This run uses the IHP SG13G2 PDK with a modified .lib file. The gates' delay, capacitance and power values were changed, so the results differ from those of the original IHP SG13G2. The other PDK files (.lef, .gds, wire RC) are unchanged.

$ cat config.mk
export PLATFORM = ihp-sg13g2
export DESIGN_NAME = irq_input_conditioner
export DESIGN_NICKNAME = d
export VERILOG_FILES = /design/src/rtl/irq_pkg.sv /design/src/rtl/irq_line_filter.sv /design/src/rtl/irq_input_conditioner.sv
export SDC_FILE = /design/constraint.sdc
export NUM_CORES = 1
export LEC_CHECK = 0
export BUFFER_PORTS_ARGS = -buffer_cell sg13g2_buf_2
export CAP_MARGIN = 40
export CORE_MARGIN = 18
export CORE_UTILIZATION = 40
export DETAILED_ROUTE_END_ITERATION = 10
export LIB_FILES = /design/modified/sg13g2_stdcell_typ_1p20V_25C.lib
export PLACE_DENSITY = 0.61
export SLEW_MARGIN = 20
export SYNTH_ARGS = -nofsm -noshare
export SYNTH_HDL_FRONTEND = slang
export SYNTH_HIERARCHICAL = 1
export SYNTH_SLANG_ARGS = --single-unit
$ cat constraint.sdc
create_clock -name clk -period 2.3 [get_ports clk]
set_input_delay 0 -clock clk [delete_from_list [all_inputs] [get_ports clk]]
set_output_delay 0 -clock clk [all_outputs]
set_load 0.01 [all_outputs]
$ cat src/rtl/irq_pkg.sv
// Shared interrupt constants and index/width helpers used by the tile interrupt
// front end and the Dock interrupt router.
package irq_pkg;

    localparam int NUM_SLOTS_DEF       = 5;
    localparam int NUM_TILE_INT_CH_DEF = 2;

    // Flat bit position of a maskable INT channel within the per-slot vectors.
    function automatic int int_idx(input int slot, input int ch, input int num_ch);
        return slot * num_ch + ch;
    endfunction

    // Width of a down/up counter that must hold values 0..max_val (never zero width).
    function automatic int cnt_width(input int max_val);
        return (max_val < 1) ? 1 : $clog2(max_val + 1);
    endfunction

endpackage

$ cat src/rtl/irq_line_filter.sv
// One interrupt line: multi-flop synchroniser for an active-low async pin followed by
// a consecutive-cycle deglitch filter. f_nxt is the filter's next state so the caller
// can register its outputs in the same stage as the filter.
module irq_line_filter
    import irq_pkg::*;
#(
    parameter int SYNC_STAGES   = 2,
    parameter int FILTER_CYCLES = 4
) (
    input  logic clk,
    input  logic rst_n,
    input  logic pin_n,
    output logic f_nxt
);

    localparam int CW = cnt_width(FILTER_CYCLES);

    logic [SYNC_STAGES-1:0] sync_q, sync_d;
    logic                   s;
    logic                   f_q, f_d;
    logic [CW-1:0]          cnt_q, cnt_d;

    always_comb begin
        sync_d = {sync_q[SYNC_STAGES-2:0], pin_n};
        s      = ~sync_q[SYNC_STAGES-1];
        f_d    = f_q;
        cnt_d  = '0;
        if (FILTER_CYCLES == 0) begin
            f_d = s;
        end else if (s != f_q) begin
            // The cycle that completes the stable run flips f; the counter restarts at 0.
            if (cnt_q == CW'(FILTER_CYCLES - 1)) begin
                f_d = s;
            end else begin
                cnt_d = cnt_q + 1'b1;
            end
        end
    end

    always_ff @(posedge clk or negedge rst_n) begin
        if (!rst_n) begin
            sync_q <= '1;
            f_q    <= 1'b0;
            cnt_q  <= '0;
        end else begin
            sync_q <= sync_d;
            f_q    <= f_d;
            cnt_q  <= cnt_d;
        end
    end

    assign f_nxt = f_d;

endmodule

$ cat src/rtl/irq_input_conditioner.sv
// Dock-side tile interrupt front end: sync + deglitch every INT/NMI pin, gate by slot
// presence, stretch NMI pulses. Optional sticky status under `define IRQ_INPUT_STATUS_EN.
module irq_input_conditioner
    import irq_pkg::*;
#(
    parameter int NUM_SLOTS       = NUM_SLOTS_DEF,
    parameter int NUM_TILE_INT_CH = NUM_TILE_INT_CH_DEF,
    parameter int SYNC_STAGES     = 2,
    parameter int FILTER_CYCLES   = 4,
    parameter int NMI_HOLD_CYCLES = 16
) (
    input  logic                                 clk,
    input  logic                                 rst_n,
    input  logic [NUM_SLOTS*NUM_TILE_INT_CH-1:0] tile_int_n,
    input  logic [NUM_SLOTS-1:0]                 tile_nmi_n,
    input  logic [NUM_SLOTS-1:0]                 slot_present,
`ifdef IRQ_INPUT_STATUS_EN
    input  logic [NUM_SLOTS-1:0]                 status_clr,
    output logic [NUM_SLOTS*NUM_TILE_INT_CH-1:0] int_seen,
    output logic [NUM_SLOTS-1:0]                 nmi_seen,
`endif
    output logic [NUM_SLOTS*NUM_TILE_INT_CH-1:0] tile_int_req,
    output logic [NUM_SLOTS-1:0]                 tile_nmi_req
);

    localparam int NI = NUM_SLOTS * NUM_TILE_INT_CH;
    localparam int HW = cnt_width(NMI_HOLD_CYCLES - 1);

    logic [NI-1:0]        f_int_nxt;
    logic [NUM_SLOTS-1:0] f_nmi_nxt;

    logic [NI-1:0]        int_req_q, int_req_d;
    logic [NUM_SLOTS-1:0] nmi_req_q, nmi_req_d;
    logic [NUM_SLOTS-1:0] nmi_qual_q, nmi_qual_d;
    logic [NUM_SLOTS-1:0] nmi_edge;
    logic [HW-1:0]        hold_q [NUM_SLOTS];
    logic [HW-1:0]        hold_d [NUM_SLOTS];

    genvar gs, gc;
    generate
        for (gs = 0; gs < NUM_SLOTS; gs++) begin : g_slot
            for (gc = 0; gc < NUM_TILE_INT_CH; gc++) begin : g_int
                localparam int IDX = int_idx(gs, gc, NUM_TILE_INT_CH);
                irq_line_filter #(
                    .SYNC_STAGES  (SYNC_STAGES),
                    .FILTER_CYCLES(FILTER_CYCLES)
                ) u_int_filt (
                    .clk  (clk),
                    .rst_n(rst_n),
                    .pin_n(tile_int_n[IDX]),
                    .f_nxt(f_int_nxt[IDX])
                );
            end
            irq_line_filter #(
                .SYNC_STAGES  (SYNC_STAGES),
                .FILTER_CYCLES(FILTER_CYCLES)
            ) u_nmi_filt (
                .clk  (clk),
                .rst_n(rst_n),
                .pin_n(tile_nmi_n[gs]),
                .f_nxt(f_nmi_nxt[gs])
            );
        end
    endgenerate

    always_comb begin
        int_req_d  = '0;
        nmi_req_d  = '0;
        nmi_qual_d = f_nmi_nxt & slot_present;
        nmi_edge   = nmi_qual_d & ~nmi_qual_q;
        hold_d     = hold_q;
        for (int s = 0; s < NUM_SLOTS; s++) begin
            for (int c = 0; c < NUM_TILE_INT_CH; c++) begin
                int_req_d[int_idx(s, c, NUM_TILE_INT_CH)] =
                    f_int_nxt[int_idx(s, c, NUM_TILE_INT_CH)] & slot_present[s];
            end
            // Reload beats both expiry and the absent-slot clear.
            if (nmi_edge[s]) begin
                hold_d[s] = HW'(NMI_HOLD_CYCLES - 1);
            end else if (!slot_present[s]) begin
                hold_d[s] = '0;
            end else if (hold_q[s] != '0) begin
                hold_d[s] = hold_q[s] - 1'b1;
            end
            nmi_req_d[s] = slot_present[s] & (nmi_qual_d[s] | (hold_q[s] != '0));
        end
    end

    always_ff @(posedge clk or negedge rst_n) begin
        if (!rst_n) begin
            int_req_q  <= '0;
            nmi_req_q  <= '0;
            nmi_qual_q <= '0;
            for (int s = 0; s < NUM_SLOTS; s++) begin
                hold_q[s] <= '0;
            end
        end else begin
            int_req_q  <= int_req_d;
            nmi_req_q  <= nmi_req_d;
            nmi_qual_q <= nmi_qual_d;
            hold_q     <= hold_d;
        end
    end

    assign tile_int_req = int_req_q;
    assign tile_nmi_req = nmi_req_q;

`ifdef IRQ_INPUT_STATUS_EN
    logic [NI-1:0]        int_clr;
    logic [NI-1:0]        int_seen_q, int_seen_d;
    logic [NUM_SLOTS-1:0] nmi_seen_q, nmi_seen_d;

    // Sticky bits catch the output 0->1 transition; a same-cycle set beats the clear.
    always_comb begin
        int_clr = '0;
        for (int s = 0; s < NUM_SLOTS; s++) begin
            for (int c = 0; c < NUM_TILE_INT_CH; c++) begin
                int_clr[int_idx(s, c, NUM_TILE_INT_CH)] = status_clr[s];
            end
        end
        int_seen_d = (int_seen_q & ~int_clr) | (int_req_d & ~int_req_q);
        nmi_seen_d = (nmi_seen_q & ~status_clr) | (nmi_req_d & ~nmi_req_q);
    end

    always_ff @(posedge clk or negedge rst_n) begin
        if (!rst_n) begin
            int_seen_q <= '0;
            nmi_seen_q <= '0;
        end else begin
            int_seen_q <= int_seen_d;
            nmi_seen_q <= nmi_seen_d;
        end
    end

    assign int_seen = int_seen_q;
    assign nmi_seen = nmi_seen_q;
`endif

endmodule

$ cat ihp-sg13g2_excerpts/config.mk
# Some lines of ihp-sg13g2/config.mk
# The design's config.mk overrides what is set with ?=.
export DONT_USE_CELLS += \
sg13g2_lgcp_1 \
sg13g2_sighold \
sg13g2_slgcp_1 \
sg13g2_dfrbp_2
export MIN_ROUTING_LAYER    ?= Metal2
export MAX_ROUTING_LAYER    ?= Metal5
$ cat ihp-sg13g2_excerpts/tech.lef
# Some lines of ihp-sg13g2/lef/sg13g2_tech.lef
LAYER Metal1
  TYPE ROUTING ;
  DIRECTION HORIZONTAL ;
  PITCH 0.42 ;
  WIDTH 0.16 ;
END Metal1
LAYER Metal2
  TYPE ROUTING ;
  DIRECTION VERTICAL ;
  PITCH 0.48 ;
  WIDTH 0.20 ;
END Metal2
LAYER Metal3
  TYPE ROUTING ;
  DIRECTION HORIZONTAL ;
  PITCH 0.42 ;
  WIDTH 0.20 ;
END Metal3
LAYER Metal4
  TYPE ROUTING ;
  DIRECTION VERTICAL ;
  PITCH 0.48 ;
  WIDTH 0.20 ;
END Metal4
LAYER Metal5
  TYPE ROUTING ;
  DIRECTION HORIZONTAL ;
  PITCH 0.42 ;
  WIDTH 0.20 ;
END Metal5
# Some lines of ihp-sg13g2/lef/sg13g2_stdcell.lef
SITE CoreSite
  CLASS CORE ;
  SIZE 0.48 BY 3.78 ;
END CoreSite
$ cat ihp-sg13g2_excerpts/setRC.tcl
# Some lines of ihp-sg13g2/setRC.tcl
# kohm/um and pF/um, for estimates until the routed wires are extracted.
set_layer_rc -layer Metal2 -resistance 2.53519E-03 -capacitance 1.69121E-04
set_layer_rc -layer Metal3 -resistance 1.54329E-03 -capacitance 1.82832E-04
set_layer_rc -layer Metal4 -resistance 6.31424E-04 -capacitance 1.66454E-04
set_layer_rc -layer Metal5 -resistance 6.84051E-04 -capacitance 8.57431E-05
set_wire_rc -signal -resistance 2.07259E-03 -capacitance 1.73072E-04
set_wire_rc -clock -resistance 2.48603E-03 -capacitance 1.44812E-04
$ cat ihp-sg13g2_excerpts/modified/cells.lib
/* Modified .lib (not the original IHP SG13G2 values) */
/* An excerpt, not the whole library; the values are the modified ones that the flow read. It holds,
   for a selection of cell families, the type with the most total area after synthesis of the first
   run. It also covers part of the worst setup path after layout of the first run. Delay tables are
   given for some arcs of that path, cut to the rows and columns near its slews and loads. Of an
   arc's conditions, only those that set its delay on the path are kept. Further tables are
   examples, with their first few index points only. Other cells, attributes and tables are omitted.
   */
/* /design/modified/sg13g2_stdcell_typ_1p20V_25C.lib (modified) */
library (sg13g2_stdcell_typ_1p20V_25C) {
  delay_model : table_lookup;
  capacitive_load_unit (1,pf);
  leakage_power_unit : "1pW";
  time_unit : "1ns";
  voltage_unit : "1V";
  input_threshold_pct_fall : 50;
  input_threshold_pct_rise : 50;
  nom_voltage : 1.2;
  output_threshold_pct_fall : 50;
  output_threshold_pct_rise : 50;
  slew_lower_threshold_pct_fall : 20;
  slew_lower_threshold_pct_rise : 20;
  slew_upper_threshold_pct_fall : 80;
  slew_upper_threshold_pct_rise : 80;
  power_lut_template (POWER_7x7ds1) {
    variable_1 : input_transition_time;
    variable_2 : total_output_net_capacitance;
  }
  lu_table_template (TIMING_DELAY_7x7ds1) {
    variable_1 : input_net_transition;
    variable_2 : total_output_net_capacitance;
  }
  power_lut_template (passive_POWER_7x1ds1) {
    variable_1 : input_transition_time;
  }
  cell (sg13g2_and2_1) {
    area : 9.072;
    cell_leakage_power : 227.056;
    pin (X) {
      direction : "output";
      function : "(A*B)";
    }
    pin (A) {
      direction : "input";
      capacitance : 0.00264426;
    }
    pin (B) {
      direction : "input";
      capacitance : 0.00263756;
    }
  }
  cell (sg13g2_and2_2) {
    area : 10.8864;
    pin (X) {
      direction : "output";
      function : "(A*B)";
      timing () {
        related_pin : "B";
        timing_sense : positive_unate;
        timing_type : combinational;
        cell_rise (TIMING_DELAY_7x7ds1) {
          index_1 ("0.0186, 0.0966");
          index_2 ("0.001, 0.0468");
          values ( \
            "0.128709, 0.244685", \
            "0.178779, 0.295807" \
          );
        }
      }
    }
    pin (A) {
      direction : "input";
      capacitance : 0.00264019;
    }
    pin (B) {
      direction : "input";
      capacitance : 0.00265535;
    }
  }
  cell (sg13g2_buf_16) {
    area : 45.36;
    cell_leakage_power : 2867.76;
    pin (X) {
      direction : "output";
      function : "A";
      timing () {
        related_pin : "A";
        timing_sense : positive_unate;
        timing_type : combinational;
        cell_rise (TIMING_DELAY_7x7ds1) {
          index_1 ("0.0186, 0.0966");
          index_2 ("0.001, 0.3744, 0.624");
          values ( \
            "0.062686, 0.145535, 0.194883", \
            "0.104843, 0.189029, 0.238273" \
          );
        }
      }
    }
    pin (A) {
      direction : "input";
      capacitance : 0.0160269;
    }
  }
  cell (sg13g2_dfrbpq_1) {
    area : 48.9888;
    cell_leakage_power : 995.506;
    pin (Q) {
      direction : "output";
      function : "IQ";
      timing () {
        related_pin : "CLK";
        timing_sense : non_unate;
        timing_type : rising_edge;
        cell_rise (TIMING_DELAY_7x7ds1) {
          index_1 ("0.0186, 0.0966");
          index_2 ("0.001, 0.0234");
          values ( \
            "0.248536, 0.352274", \
            "0.308274, 0.412926" \
          );
        }
      }
    }
    pin (CLK) {
      direction : "input";
      capacitance : 0.00235423;
      internal_power () {
        rise_power (passive_POWER_7x1ds1) {
          index_1 ("0.0186, 0.0966");
          values ( \
            "0.0114887, 0.0110869" \
          );
        }
      }
    }
    pin (D) {
      direction : "input";
      capacitance : 0.00120668;
    }
    pin (RESET_B) {
      direction : "input";
      capacitance : 0.00432366;
    }
    ff (IQ,IQN) {
      clear : "RESET_B'";
      clocked_on : "CLK";
      next_state : "D";
    }
  }
  cell (sg13g2_inv_1) {
    area : 5.4432;
    cell_leakage_power : 89.4645;
    pin (Y) {
      direction : "output";
      function : "!(A)";
      timing () {
        related_pin : "A";
        timing_sense : negative_unate;
        timing_type : combinational;
        cell_rise (TIMING_DELAY_7x7ds1) {
          index_1 ("0.0186, 0.0966, 0.174");
          index_2 ("0.001, 0.0234, 0.039");
          values ( \
            "0.0275567, 0.113762, 0.171704", \
            "0.0533768, 0.170688, 0.230938", \
            "0.0662755, 0.21578, 0.283058" \
          );
        }
      }
    }
    pin (A) {
      direction : "input";
      capacitance : 0.00289612;
    }
  }
  cell (sg13g2_mux2_1) {
    area : 18.144;
    cell_leakage_power : 300.534;
    pin (X) {
      direction : "output";
      function : "(!S*A0)+(S*A1)";
      timing () {
        related_pin : "S";
        timing_sense : negative_unate;
        timing_type : combinational;
        when : "(A0 * !A1)";
        cell_rise (TIMING_DELAY_7x7ds1) {
          index_1 ("0.0186, 0.0966, 0.174");
          index_2 ("0.001, 0.0234, 0.039");
          values ( \
            "0.156009, 0.249485, 0.308457", \
            "0.200965, 0.294582, 0.353573", \
            "0.228924, 0.322506, 0.38139" \
          );
        }
      }
    }
    pin (A0) {
      direction : "input";
      capacitance : 0.00300299;
    }
    pin (A1) {
      direction : "input";
      capacitance : 0.00311538;
    }
    pin (S) {
      direction : "input";
      capacitance : 0.00545433;
    }
  }
  cell (sg13g2_nand2b_2) {
    area : 14.5152;
    pin (Y) {
      direction : "output";
      function : "!(!A_N*B)";
      timing () {
        related_pin : "B";
        timing_sense : negative_unate;
        timing_type : combinational;
        cell_fall (TIMING_DELAY_7x7ds1) {
          index_1 ("0.0186, 0.0966");
          index_2 ("0.001, 0.0468");
          values ( \
            "0.0327208, 0.153624", \
            "0.0577726, 0.202747" \
          );
        }
      }
    }
    pin (A_N) {
      direction : "input";
      capacitance : 0.00241965;
    }
    pin (B) {
      direction : "input";
      capacitance : 0.00617723;
    }
  }
  cell (sg13g2_nand3_1) {
    area : 9.072;
    cell_leakage_power : 92.4159;
    pin (Y) {
      direction : "output";
      function : "!(A*B*C)";
    }
    pin (A) {
      direction : "input";
      capacitance : 0.00316775;
    }
    pin (B) {
      direction : "input";
      capacitance : 0.00331044;
    }
    pin (C) {
      direction : "input";
      capacitance : 0.00327709;
    }
  }
  cell (sg13g2_nand3b_1) {
    area : 12.7008;
    pin (Y) {
      direction : "output";
      function : "!(!A_N*B*C)";
      timing () {
        related_pin : "B";
        timing_sense : negative_unate;
        timing_type : combinational;
        cell_fall (TIMING_DELAY_7x7ds1) {
          index_1 ("0.0966, 0.174");
          index_2 ("0.001, 0.0234");
          values ( \
            "0.0964232, 0.268867", \
            "0.116639, 0.305878" \
          );
        }
      }
    }
    pin (A_N) {
      direction : "input";
      capacitance : 0.00244482;
    }
    pin (B) {
      direction : "input";
      capacitance : 0.0032704;
    }
    pin (C) {
      direction : "input";
      capacitance : 0.00328882;
    }
  }
  cell (sg13g2_nor2_1) {
    area : 7.2576;
    cell_leakage_power : 131.019;
    pin (Y) {
      direction : "output";
      function : "!(A+B)";
      timing () {
        related_pin : "A";
        timing_sense : negative_unate;
        timing_type : combinational;
        cell_rise (TIMING_DELAY_7x7ds1) {
          index_1 ("0.0186, 0.0966, 0.174");
          index_2 ("0.001, 0.0234, 0.039");
          values ( \
            "0.0557907, 0.22998, 0.349386", \
            "0.0872621, 0.271373, 0.391181", \
            "0.104362, 0.307491, 0.428827" \
          );
        }
      }
      internal_power () {
        related_pin : "B";
        rise_power (POWER_7x7ds1) {
          index_1 ("0.0186, 0.0966");
          index_2 ("0.001, 0.0234, 0.039");
          values ( \
            "0.00167468, 0.00198792, 0.0019898", \
            "0.00161214, 0.00179802, 0.00182465" \
          );
        }
      }
    }
    pin (A) {
      direction : "input";
      capacitance : 0.00319271;
    }
    pin (B) {
      direction : "input";
      capacitance : 0.00306501;
    }
  }
  cell (sg13g2_o21ai_1) {
    area : 9.072;
    cell_leakage_power : 134.238;
    pin (Y) {
      direction : "output";
      function : "!((A1+A2)*B1)";
      timing () {
        related_pin : "B1";
        timing_sense : negative_unate;
        timing_type : combinational;
        when : "(!A1 * A2)";
        cell_rise (TIMING_DELAY_7x7ds1) {
          index_1 ("0.0186, 0.0966");
          index_2 ("0.001, 0.0234, 0.039");
          values ( \
            "0.0437729, 0.173451, 0.260772", \
            "0.0834866, 0.245918, 0.335137" \
          );
        }
      }
    }
    pin (A1) {
      direction : "input";
      capacitance : 0.00279839;
    }
    pin (A2) {
      direction : "input";
      capacitance : 0.0027727;
    }
    pin (B1) {
      direction : "input";
      capacitance : 0.00266399;
    }
  }
  cell (sg13g2_or2_1) {
    area : 9.072;
    cell_leakage_power : 170.045;
    pin (X) {
      direction : "output";
      function : "(A+B)";
      timing () {
        related_pin : "A";
        timing_sense : positive_unate;
        timing_type : combinational;
        cell_rise (TIMING_DELAY_7x7ds1) {
          index_1 ("0.0186, 0.0966");
          index_2 ("0.001, 0.0234, 0.039");
          values ( \
            "0.074404, 0.16149, 0.218822", \
            "0.12346, 0.211237, 0.268638" \
          );
        }
      }
    }
    pin (A) {
      direction : "input";
      capacitance : 0.00266625;
    }
    pin (B) {
      direction : "input";
      capacitance : 0.00248089;
    }
  }
  cell (sg13g2_xnor2_1) {
    area : 14.5152;
    cell_leakage_power : 381.743;
    pin (Y) {
      direction : "output";
      function : "!(A^B)";
      timing () {
        related_pin : "A";
        timing_sense : non_unate;
        timing_type : combinational;
        cell_rise (TIMING_DELAY_7x7ds1) {
          index_1 ("0.0186, 0.0966, 0.174");
          index_2 ("0.001, 0.0234, 0.039");
          values ( \
            "0.0652753, 0.223698, 0.331616", \
            "0.0983254, 0.2623, 0.370655", \
            "0.118857, 0.29564, 0.404932" \
          );
        }
      }
      internal_power () {
        related_pin : "B";
        rise_power (POWER_7x7ds1) {
          index_1 ("0.0186, 0.0966, 0.174");
          index_2 ("0.001, 0.0234");
          values ( \
            "0.00469325, 0.00467374", \
            "0.00449431, 0.00458732", \
            "0.0044976, 0.00459555" \
          );
        }
      }
    }
    pin (A) {
      direction : "input";
      capacitance : 0.00460987;
    }
    pin (B) {
      direction : "input";
      capacitance : 0.00417241;
    }
  }
}
(results with the modified .lib)
Yosys cells after proc, flatten, opt, wreduce, memory -nomap -nowiden
Index checks and enable logic that the tools add are counted.
{"block": "totals", "out_inout_bits": 15, "inputBits": 22, "reg_bits": 130}
{"block": "op_classes", "eq_ne": 35, "bitwise_logic": 38, "n_reduce_logical": 5, "add_sub_neg": 20, "muxes": 75}
{"op": "3-bit two-way mux", "n": 30}
{"op": "4-bit two-way mux", "n": 15}
{"op": "3-bit by 1-bit adder with 3-bit output, second input constant", "n": 15}
{"op": "3-bit by 2-bit == test with 1-bit output, second input constant", "n": 15}
{"op": "1-bit two-way mux", "n": 30}
{"op": "4-bit nonzero test", "n": 5}
{"op": "4-bit by 1-bit subtractor with 4-bit output, second input constant", "n": 5}
{"op": "1-bit AND", "n": 15}
{"op": "1-bit inequality test", "n": 15}
{"op": "3-bit by 1-bit inequality test with 1-bit output, second input constant", "n": 5}
{"op": "1-bit NOT", "n": 15}
{"op": "5-bit AND", "n": 2}
{"op": "5-bit NOT", "n": 1}
{"op": "1-bit OR", "n": 5}

Depth between registers and ports, before layout
Gate-level depths: netlist of the first run.
{"block": "depth", "ltp_word": 6, "mapped_depth": 5}

Cells and area by module
Netlist of the first run, hierarchy kept.
{"module": "irq_line_filter", "seq_area_each_um2": 293.9, "cells_each": 16, "n_inst": 15, "area_per_inst_um2": 397.4}
{"module": "irq_input_conditioner", "seq_area_each_um2": 1959.6, "cells_each": 155, "n_inst": 1, "area_per_inst_um2": 3175.2}

Worst setup path after synthesis of the first run
No wires, ideal clock.
{"block": "synth_timing", "path_kind": "flip-flop to flip-flop", "startpoint": "register g_slot[1].u_nmi_filt.cnt_q[0]", "endpoint": "register hold_q[12] (netlist name)", "period_less_slack_ns": 1.185, "arrival_time_ns": 0.965, "t_required_ns": 2.080, "path_stages_with_launch": 6, "setup_ns": 0.220, "slack_ns": 1.115, "cell_sequence": "dfrbpq_1 nand3b_1 mux2_1 and2_2 nand2b_2 o21ai_1"}
{"block": "synth_via", "elab_chain_len": 6}
{"item": "start: declaration", "line": "irq_line_filter.sv:21", "text": "logic [CW-1:0] cnt_q, cnt_d;"}
{"item": "start signal: assignment", "line": "irq_line_filter.sv:48", "text": "cnt_q <= cnt_d;"}
{"item": "3-bit by 2-bit == test with 1-bit output *", "line": "irq_line_filter.sv:32", "text": "if (cnt_q == CW'(FILTER_CYCLES - 1)) begin"}
{"item": "1-bit two-way mux *", "line": "irq_line_filter.sv:32"}
{"item": "1-bit two-way mux *", "line": "irq_line_filter.sv:30", "text": "end else if (s != f_q) begin"}
{"item": "named net f_nmi_nxt[1]", "line": "irq_input_conditioner.sv:30", "text": "logic [NUM_SLOTS-1:0] f_nmi_nxt;"}
{"item": "5-bit AND *", "line": "irq_input_conditioner.sv:69", "text": "nmi_qual_d = f_nmi_nxt & slot_present;"}
{"item": "named net nmi_qual_d[1]", "line": "irq_input_conditioner.sv:34", "text": "logic [NUM_SLOTS-1:0] nmi_qual_q, nmi_qual_d;"}
{"item": "5-bit AND *", "line": "irq_input_conditioner.sv:70", "text": "nmi_edge = nmi_qual_d & ~nmi_qual_q;"}
{"item": "3-bit by 1-bit inequality test with 1-bit output (no source line) / 4-bit two-way mux (equally long branches)"}
{"item": "end signal: assignment", "line": "irq_input_conditioner.sv:101", "text": "hold_q <= hold_d;"}
{"item": "end: declaration", "line": "irq_input_conditioner.sv:36", "text": "logic [HW-1:0] hold_q [NUM_SLOTS];"}
Mark *: on every way through the listed nets, which the timed path passes. The rest lies on a longest branch.
A chain may end at the register's enable or synchronous reset.

Worst setup path in the final report of the first run
{"block": "layout_timing", "startpoint": "register g_slot[3].u_nmi_filt.cnt_q[0]", "endpoint": "register hold_q[7] (netlist name)"}
{"block": "layout_via", "elab_chain_len": 6}
{"item": "start: declaration", "line": "irq_line_filter.sv:21"}
{"item": "start signal: assignment", "line": "irq_line_filter.sv:48"}
{"item": "3-bit by 2-bit == test with 1-bit output *", "line": "irq_line_filter.sv:32"}
{"item": "1-bit two-way mux *", "line": "irq_line_filter.sv:32"}
{"item": "1-bit two-way mux *", "line": "irq_line_filter.sv:30"}
{"item": "named net f_nmi_nxt[3]", "line": "irq_input_conditioner.sv:30"}
{"item": "5-bit AND *", "line": "irq_input_conditioner.sv:69"}
{"item": "named net nmi_qual_d[3]", "line": "irq_input_conditioner.sv:34"}
{"item": "5-bit AND *", "line": "irq_input_conditioner.sv:70"}
{"item": "3-bit by 1-bit inequality test with 1-bit output (no source line) / 4-bit two-way mux (equally long branches)"}
Marked as above.

Use of the excerpt's cells after synthesis of the first run
{"lib_cell": "dfrbpq_1", "n": 130, "total_area_um2": 6368.5}
{"lib_cell": "xnor2_1", "n": 30, "total_area_um2": 435.5}
{"lib_cell": "nor2_1", "n": 45, "total_area_um2": 326.6}
{"lib_cell": "mux2_1", "n": 15, "total_area_um2": 272.2}
{"lib_cell": "and2_1", "n": 25, "total_area_um2": 226.8}
{"lib_cell": "buf_16", "n": 5, "total_area_um2": 226.8}
{"lib_cell": "nand3_1", "n": 25, "total_area_um2": 226.8}
{"lib_cell": "inv_1", "n": 35, "total_area_um2": 190.5}
{"lib_cell": "nand3b_1", "n": 15, "total_area_um2": 190.5}
{"lib_cell": "o21ai_1", "n": 10, "total_area_um2": 90.7}
{"lib_cell": "or2_1", "n": 10, "total_area_um2": 90.7}
{"lib_cell": "nand2b_2", "n": 5, "total_area_um2": 72.6}
{"lib_cell": "and2_2", "n": 5, "total_area_um2": 54.4}
{"lib_cell": "other types (5)", "n": 40, "total_area_um2": 362.9}
{"lib_cell": "all cells", "n": 395, "total_area_um2": 9135.5}

Cell delays on the worst setup path of the routed design of the first run
Loads are pin plus wire capacitance. Wire resistance can move a delay away from a plain table lookup.
{"block": "layout_path_start", "path_kind": "flip-flop to flip-flop", "launch_clock_arrival_ns": 0.4064}
{"lib_cell": "dfrbpq_1", "arc": "CLK to Q", "edges": "rise to rise", "input_wire_delay_ns": 0.0000, "in_slew_ns": 0.0278, "output_load_pF": 0.0158, "cell_delay_ns": 0.3243}
{"lib_cell": "nand3b_1", "arc": "B to Y", "edges": "rise to fall", "input_wire_delay_ns": 0.0000, "in_slew_ns": 0.1177, "output_load_pF": 0.0062, "cell_delay_ns": 0.1426}
{"lib_cell": "mux2_1", "arc": "S to X", "edges": "fall to rise", "input_wire_delay_ns": 0.0001, "in_slew_ns": 0.1000, "output_load_pF": 0.0106, "cell_delay_ns": 0.2424}
{"lib_cell": "and2_2", "arc": "B to X", "edges": "rise to rise", "input_wire_delay_ns": 0.0001, "in_slew_ns": 0.0812, "output_load_pF": 0.0094, "cell_delay_ns": 0.1903}
{"lib_cell": "nand2b_2", "arc": "B to Y", "edges": "rise to fall", "input_wire_delay_ns": 0.0001, "in_slew_ns": 0.0593, "output_load_pF": 0.0173, "cell_delay_ns": 0.0931}
{"lib_cell": "o21ai_1", "arc": "B1 to Y", "edges": "fall to rise", "input_wire_delay_ns": 0.0001, "in_slew_ns": 0.0803, "output_load_pF": 0.0042, "cell_delay_ns": 0.0974}
{"block": "layout_path_end", "arrival_time_ns": 1.4969, "t_required_ns": 2.4667, "slack_ns": 0.9698}

(results with the modified .lib)
==> impl_metrics.py, run 1 <==
metrics = {
    "status": {
        "status": "finished with violations",
        "violations": "fanout limit",
    },
    "routing": {
        "routedWlPerCell_um": 21.6,
        "metal2Wirelength_um": 6020,
        "drt_iter0_drc": 171,
        "drt_wl_total_um": 11300,
        "dr.pass1.iters": 4,
        "drcViolationCount": 0,
        "vias": 2935,
        "ant_nets": 0,
        "routed_via_density": 5.60,
        "wl_metal4_um": 22,
        "route.metal3.wl_um": 5300,
    },
    "clock_network": {
        "cts_setup_buffers": 0,
        "cts_tree": "built",
        "clk_path_buf_depth": 3,
        "cts_made_buffers": 49,
        "h-tree-depth": 5,
        "cts_root_buf": "buf_8",
        "cts.sink_count": 130,
        "clk_pin_slew_ns": 0.03,
        "clock_latency_ns": 0.41,
    },
    "global_routing": {
        "antenna_found_initial": 0,
        "grt_max_degree": 17,
        "grt_usage": 0.0489,
        "grt_pass1_vias": 3213,
        "grt.overflow.total": 0,
        "grt_pass1_wl_um": 19300,
    },
    "placement": {
        "routabilityCongestion": 0.483,
        "port_buffers": 36,
        "dp_hpwl_um": 7670,
        "dp_cells": 452,
    },
    "worst_setup_path": {
        "startpoint_type": "register",
        "arrival_ns": 1.50,
        "cp_cell_sequence": "nand3b_1, mux2_1, and2_2, nand2b_2, o21ai_1",
        "cp.required_ns": 2.47,
        "cp-end-kind": "register",
        "path_class": "reg -> reg",
        "cpPeakStageDelay_ns": 0.32,
        "cp_max_fo": 4,
        "cp.buffers_inverters": 0,
        "cp_slowest_cell": "dfrbpq_1",
        "critPathTopFamily": "simple AND/OR/NAND/NOR gates",
        "reg2reg_slack_ns": 0.97,
    },
    "hold_path": {
        "min_path_type": "in -> reg",
    },
    "synth": {
        "yosysTopAreaCellShare": 0.697,
        "synthCells": 395,
        "yosysWarnings": 18,
        "synth.area.top_cells": "dfrbpq_1, xnor2_1, nor2_1",
        "synth_nets": 417,
        "synth_area_um2": 9140,
        "ys_ff_latch": 130,
        "yosysUniqueCellTypes": 18,
        "syn_avg_cell_area_um2": 23.1,
        "yosysSeqAreaShare": 0.697,
        "synth_ff_type": "dfrbpq_1",
        "synth_top_cell_by_area": "dfrbpq_1",
    },
    "die": {
        "nWellTaps": 0,
        "die_area_um2": 35000,
        "die_h_um": 187,
        "io_pins": 37,
        "die_w_um": 187,
        "start_util": 0.411,
        "rows": 39,
        "coreArea_um2": 22200,
    },
    "cells_and_area": {
        "final_cell_mix": "dfrbpq_1, nor2_1, buf_2",
        "diodes": 0,
        "area_growth_pct": 23.6,
        "final_nets": 546,
        "fin_cells": 524,
        "drive_above_1_share": 0.185,
        "layout_commonest_cell": "dfrbpq_1",
        "final_util": 0.508,
    },
    "sta": {
        "worstMarginPinSlew_ns": 0.241,
        "period_needed_ns": 1.33,
        "maxSlewHeadroom": 0.904,
        "fanout_violations": 1,
        "finalSetupViolations": 0,
        "rsz0062_at_grt": "no",
        "hold_viol": 0,
        "fin_skew_ns": 0.00511,
        "maxSlewViolCount": 0,
        "fin_crit_sh": 0.578,
        "tns_ns": 0,
        "fmax_mhz": 752,
    },
    "pwr": {
        "power.density_nw_per_um2": 694,
        "peakVddDrop_uv": 10100,
        "power_leakage_uw": 1.33,
    },
    "run": {
        "max_cap_violations": 0,
    },
}
final timing paths:
| check | from | cells past startpoint | to |
|---|---|---|---|
| worst max register to register | g_slot[3].u_nmi_filt/cnt_q[0] | 5 | hold_q[7] |
| min in group asynchronous | rst_n | 2 | hold_q[12] |
| worst min register to register | g_slot[4].u_nmi_filt/sync_q[0] | 0 | g_slot[4].u_nmi_filt/sync_q[1] |
| worst max-delay path | g_slot[3].u_nmi_filt/cnt_q[0] | 5 | hold_q[7] |
| worst min-delay path | tile_int_n[4] | 3 | g_slot[2].g_int[0].u_int_filt/sync_q[0] |
| max in group asynchronous | rst_n | 5 | hold_q[4] |
power breakdown:
group          total [µW]  switching [µW]  internal (µW)
combinational         811             432            378
clock                2710             735           1970
sequential           4320             266           4060
total                7840            1430           6400
worst min-delay path: cells and delay by family:
kind,cells,cell delay (ns)
buffers and inverters,3,0.50
per-layer routing:
metal / up-vias / GRT usage / part of all wire
Metal5: - / 0 / 0
Metal4: 0 / 0 / 0.0019
Metal3: 10 / 0.0833 / 0.47
Metal2: 1268 / 0.116 / 0.53
Metal1: 1657 / - / -
registers in the layout, indices dropped and copies added (netlist names), 10 cells and up:
name / cells
g_slot.g_int.u_int_filt/f_q: 10
g_slot.g_int.u_int_filt/cnt_q: 30
tile_int_req: 10
g_slot.g_int.u_int_filt/sync_q: 20
g_slot.u_nmi_filt/sync_q: 10
hold_q: 20
g_slot.u_nmi_filt/cnt_q: 15
cell type report:
type	count	area, µm²
multi-input cells	225	2350
fillers	1172	10900
repair buffers	83	858
inverters	35	191
flip-flops and latches	130	6370
clock buffers	51	1520
synth_stat cells, types with 10 or more instances:
| cell type | n |
|---|---|
| and2_1 | 25 |
| dfrbpq_1 | 130 |
| inv_1 | 35 |
| mux2_1 | 15 |
| nand3_1 | 25 |
| nand3b_1 | 15 |
| nor2_1 | 45 |
| nor3_1 | 20 |
| o21ai_1 | 10 |
| or2_1 | 10 |
| xnor2_1 | 30 |
kinds of logic after synthesis:
group,synth area share
AO/OA/AOI/OAI,0.00993
flip-flops,0.697
AND/OR/NAND/NOR,0.170
buffers and inverters,0.0457
XOR/XNOR,0.0477
multiplexers,0.0298
repair_timing:
item / in CTS / in global routing
hold endpoints to repair: 39 / 0
resized for setup: 0 / 0
hold buffers: 21 / 0
metrics by stage:
| step | total power (µW) | setup WS, ns | hold WS (ns) | instance area (µm²) |
|---|---|---|---|---|
| after floorplan | 4870 | 1.12 | 0.0772 | 9140 |
| after global placement | 5100 | 1.06 | 0.144 | 9420 |
| after detailed placement | 5150 | 0.960 | 0.146 | 9420 |
| after CTS | 7910 | 0.960 | 0.115 | 11300 |
| after global routing | 8200 | 0.873 | 0.118 | 11300 |
| final | 7840 | 0.970 | 0.140 | 11300 |
No activity file was read; power rests on OpenSTA's default activity.
==> run 2: changes to the inputs <==
clock period = 1.3 ns   (was 2.3 ns; I/O delays follow)
(results with the modified .lib)
==> impl_metrics.py, run 2 (same netlist as run 1, synthesis figures left out) <==
metrics = {
    "status": {
        "status": "finished with violations",
        "violations": "fanout limit",
    },
    "global_routing": {
        "grt_max_degree": 17,
        "grt_pass1_wl_um": 19800,
        "grt_usage": 0.0492,
        "grt_pass1_vias": 3319,
        "grt.overflow.total": 0,
        "antenna_found_initial": 0,
    },
    "sta": {
        "maxSlewHeadroom": 0.911,
        "setup_slack_ns": 0.0381,
        "finalSetupViolations": 0,
        "period_needed_ns": 1.26,
        "fin_skew_ns": 0.0170,
        "fmax_mhz": 792,
        "fanout_violations": 1,
        "worstMarginPinSlew_ns": 0.223,
        "whs_ns": 0.128,
        "rsz0062_at_grt": "yes",
        "fin_crit_sh": 0.971,
        "maxSlewViolCount": 0,
        "hold_viol": 0,
    },
    "die": {
        "nWellTaps": 0,
        "io_pins": 37,
        "die_w_um": 187,
        "coreArea_um2": 22200,
        "die_h_um": 187,
        "start_util": 0.411,
        "die_area_um2": 35000,
        "rows": 39,
    },
    "cells_and_area": {
        "final_util": 0.520,
        "area_growth_pct": 26.4,
        "largest_register": "g_slot.g_int.u_int_filt/cnt_q",
        "layout_commonest_cell": "dfrbpq_1",
        "final_nets": 576,
        "nFillCells": 1192,
        "largest_register_ffs": 30,
        "drive_above_1_share": 0.199,
        "final_cell_mix": "dfrbpq_1, buf_1, nor2_1",
        "fin_area_um2": 11500,
        "diodes": 0,
        "top_regs": "g_slot.g_int.u_int_filt/cnt_q: 30 flops, g_slot.g_int.u_int_filt/sync_q: 20 flops, hold_q: 20 flops",
    },
    "worst_setup_path": {
        "startpoint_type": "register",
        "cp-end-kind": "register",
        "cp_cell_sequence": "nand3b_1, mux2_1, and2_2, nand2b_2, buf_1, nand3_1",
        "arrival_ns": 1.48,
        "cp.required_ns": 1.52,
        "cp_max_fo": 4,
        "cpPeakStageDelay_ns": 0.27,
        "cp_slowest_cell": "dfrbpq_1",
        "path_class": "reg -> reg",
    },
    "placement": {
        "dp_hpwl_um": 7980,
        "placed_area_um2": 9530,
        "place_worst_setup_slack_ns": 0.00166,
        "port_buffers": 36,
        "routabilityCongestion": 0.485,
    },
    "pwr": {
        "power_leakage_uw": 1.30,
        "peakVddDrop_uv": 8950,
        "finalPower_uw": 14100,
        "power.density_nw_per_um2": 1220,
    },
    "routing": {
        "routed_via_density": 5.55,
        "ant_nets": 0,
        "drcViolationCount": 0,
        "vias": 3075,
        "drt_wl_total_um": 12000,
        "routedWlPerCell_um": 21.7,
        "dr.pass1.iters": 4,
        "drt_iter0_drc": 108,
    },
    "clock_network": {
        "cts_tree": "built",
        "clock_latency_ns": 0.41,
        "clk_pin_slew_ns": 0.03,
        "cts_made_buffers": 49,
        "h-tree-depth": 5,
        "cts_root_buf": "buf_8",
        "cts.sink_count": 130,
        "clk_path_buf_depth": 3,
    },
    "hold_path": {
        "min_path_type": "in -> reg",
    },
    "run": {
        "max_cap_violations": 0,
    },
}
## run 2: where the power goes
group | internal (µW) | switching, µW
Clock | 3490 | 1310
Sequential | 7190 | 459
Combinational | 757 | 863
Total | 11400 | 2630
## run 2: critical path, delay by kind of cell (launching register included)
family	cells	cell delay (ns)
buffers and inverters	1	0.10
DFF	1	0.27
and+or+nand+nor	4	0.46
muxes	1	0.22
## run 2: final cells by class
cell class | count | area [µm²] | share of cell area
inverter | 35 | 191 | 0.0165
multi-input combinational | 225 | 2350 | 0.204
timing repair buffer | 113 | 1100 | 0.0956
sequential | 130 | 6380 | 0.553
clock buffer | 51 | 1520 | 0.132
## run 2: metrics by stage
stage          TNS [ns]  instances
4_1_cts               0        535
3_3_place_gp          0        463
3_5_place_dp          0        463
5_1_grt          -0.442        554
2_1_floorplan         0        395
6_report              0        554
## run 2: routing by layer
layer   part of all wire  wire length [µm]  global-route usage
Metal5                 0                 0                   0
Metal4            0.0070                84            0.000513
Metal3              0.43              5200              0.0802
Metal2              0.56              6740               0.120
## run 2: final timing paths
path / from / end / slack, ns / depth (start not counted)
worst min-delay path: tile_int_n[4] / g_slot[2].g_int[0].u_int_filt/sync_q[0] / 0.13 / 3
min in group asynchronous: rst_n / hold_q[2] / 0.37 / 2
worst max-delay path: g_slot[3].u_nmi_filt/cnt_q[2] / hold_q[5] / 0.04 / 6
worst min register to register: g_slot[0].g_int[0].u_int_filt/sync_q[0] / g_slot[0].g_int[0].u_int_filt/sync_q[1] / 0.30 / 0
max in group asynchronous: rst_n / tile_int_req[6] / 0.46 / 4
worst max register to register: g_slot[3].u_nmi_filt/cnt_q[2] / hold_q[5] / 0.04 / 6
## run 2: repair_timing
item | CTS | global route
resized for setup | 0 | 6
hold endpoints to repair | 37 | 0
endpoints found under the setup margin | 0 | 18
hold buffers | 21 | 0
setup buffers | 0 | 19
==> run 3: changes to the inputs <==
==> constraint.sdc (replaced) <==
create_clock -name clk -period 1.3 [get_ports clk]
set_input_delay 0.065 -clock clk [delete_from_list [all_inputs] [get_ports clk]]
set_output_delay 0.065 -clock clk [all_outputs]
set_load 0.01 [all_outputs]
(results with the modified .lib)
==> impl_metrics.py, run 3 (same netlist as run 1, synthesis figures left out) <==
metrics = {
    "worst_setup_path": {
        "cp_max_fo": 4,
        "cp.required_ns": 1.50,
        "arrival_ns": 1.46,
        "cp_cell_sequence": "nand3b_1, mux2_1, and2_2, nand2b_2, buf_1, nand3_1",
        "critPathTopFamily": "simple AND/OR/NAND/NOR gates",
        "cp-end-kind": "register",
        "path_class": "reg -> reg",
        "cpPeakStageDelay_ns": 0.30,
        "cp.buffers_inverters": 1,
        "startpoint_type": "register",
        "cp_slowest_cell": "dfrbpq_2",
    },
    "cells_and_area": {
        "fin_cells": 545,
        "final_util": 0.516,
        "drive_above_1_share": 0.206,
        "largest_register": "g_slot.g_int.u_int_filt/cnt_q",
        "multiInputGateArea_um2": 2360,
        "final_cell_mix": "dfrbpq_1, nor2_1, buf_1",
        "area_growth_pct": 25.6,
        "layout_commonest_cell": "dfrbpq_1",
        "final_nets": 567,
        "nFillCells": 1180,
        "seqCellArea_um2": 6380,
        "top_regs": "g_slot.g_int.u_int_filt/cnt_q: 30 flops, g_slot.g_int.u_int_filt/sync_q: 20 flops, hold_q: 20 flops",
        "largest_register_ffs": 30,
        "fin_area_um2": 11500,
        "diodes": 0,
    },
    "sta": {
        "maxSlewHeadroom": 0.908,
        "fmax_mhz": 794,
        "fin_skew_ns": 0.00394,
        "maxSlewViolCount": 0,
        "rsz0062_at_grt": "yes",
        "finalSetupViolations": 0,
        "period_needed_ns": 1.26,
        "tns_ns": 0,
        "hold_viol": 0,
        "fin_crit_sh": 0.969,
        "fanout_violations": 1,
        "worstMarginPinSlew_ns": 0.230,
    },
    "status": {
        "violations": "fanout limit",
        "status": "finished with violations",
    },
    "clock_network": {
        "cts_made_buffers": 49,
        "cts_root_buf": "buf_8",
        "clock_latency_ns": 0.40,
        "clk_pin_slew_ns": 0.03,
        "cts.sink_count": 130,
        "h-tree-depth": 5,
        "cts_tree": "built",
        "clk_path_buf_depth": 3,
    },
    "routing": {
        "drt_iter0_drc": 126,
        "ant_nets": 0,
        "routedWlPerCell_um": 21.9,
        "vias": 3068,
        "drcViolationCount": 0,
        "routed_via_density": 5.63,
        "drt_wl_total_um": 11900,
        "dr.pass1.iters": 4,
    },
    "global_routing": {
        "antenna_found_initial": 0,
        "grt.overflow.total": 0,
        "busiest_layer": "Metal2",
        "grt_max_degree": 17,
        "grt_util_metal4": 0,
        "metal2_usage": 0.120,
        "grt_pass1_wl_um": 19900,
        "grt_usage": 0.0493,
        "grt_pass1_vias": 3310,
        "grt_use_metal3": 0.0813,
    },
    "placement": {
        "dp_hpwl_um": 7810,
        "routabilityCongestion": 0.484,
        "placed_area_um2": 9490,
        "dp_cells": 460,
        "port_buffers": 36,
    },
    "pwr": {
        "power.density_nw_per_um2": 1220,
        "power_leakage_uw": 1.31,
        "peakVddDrop_uv": 16200,
        "finalPower_uw": 14000,
    },
    "die": {
        "io_pins": 37,
        "start_util": 0.411,
        "nWellTaps": 0,
        "die_w_um": 187,
        "rows": 39,
        "die_area_um2": 35000,
        "coreArea_um2": 22200,
        "die_h_um": 187,
    },
    "hold_path": {
        "min_path_type": "in -> async",
    },
    "run": {
        "max_cap_violations": 0,
    },
}
==> run 3: stage by stage <==
stage / hold WS, ns / setup slack (ns)
floorplan: 0.142 / 0.115
global route: 0.154 / -0.0802
global placement: 0.210 / 0.0730
detailed placement: 0.210 / -0.00404
finish: 0.140 / 0.0407
CTS: 0.143 / 0.00597
==> run 3: where the power goes <==
part | internal, µW | switching [µW]
combinational | 735 | 853
sequential | 7200 | 450
clock | 3480 | 1310
==> run 3: timing repair <==
action	in CTS	in global routing
setup endpoints to repair	1	20
hold buffers	20	0
pin swaps	0	8
setup buffers	1	13
gates resized for setup	0	11
cloned	0	0
endpoints found under the hold margin	33	0
==> run 3: layout make-up <==
type	count	share of cell area
clock buffer	51	0.133
inverter	35	0.0166
multi-input combinational	225	0.206
sequential	130	0.556
timing repair buffer	104	0.0884
==> run 3: layer usage <==
metal	wire length (µm)	share of wire	vias to the layer above
Metal1	-	-	1696
Metal5	0	0	-
Metal4	83	0.0069	0
Metal2	6570	0.55	1347
Metal3	5290	0.44	25
==> run 3: worst paths after layout <==
| check | slack [ns] | from | cells after the start | end |
|---|---|---|---|---|
| min in group clk | 0.21 | tile_int_n[4] | 3 | g_slot[2].g_int[0].u_int_filt/sync_q[0] |
| max reg2reg | 0.04 | g_slot[0].u_nmi_filt/cnt_q[1] | 6 | hold_q[17] |
| max | 0.04 | g_slot[0].u_nmi_filt/cnt_q[1] | 6 | hold_q[17] |
| max in group asynchronous | 0.78 | rst_n | 3 | g_slot[3].g_int[1].u_int_filt/cnt_q[1] |
| min reg2reg | 0.30 | g_slot[0].g_int[1].u_int_filt/sync_q[0] | 0 | g_slot[0].g_int[1].u_int_filt/sync_q[1] |
| min | 0.14 | rst_n | 2 | g_slot[2].g_int[0].u_int_filt/sync_q[1] |
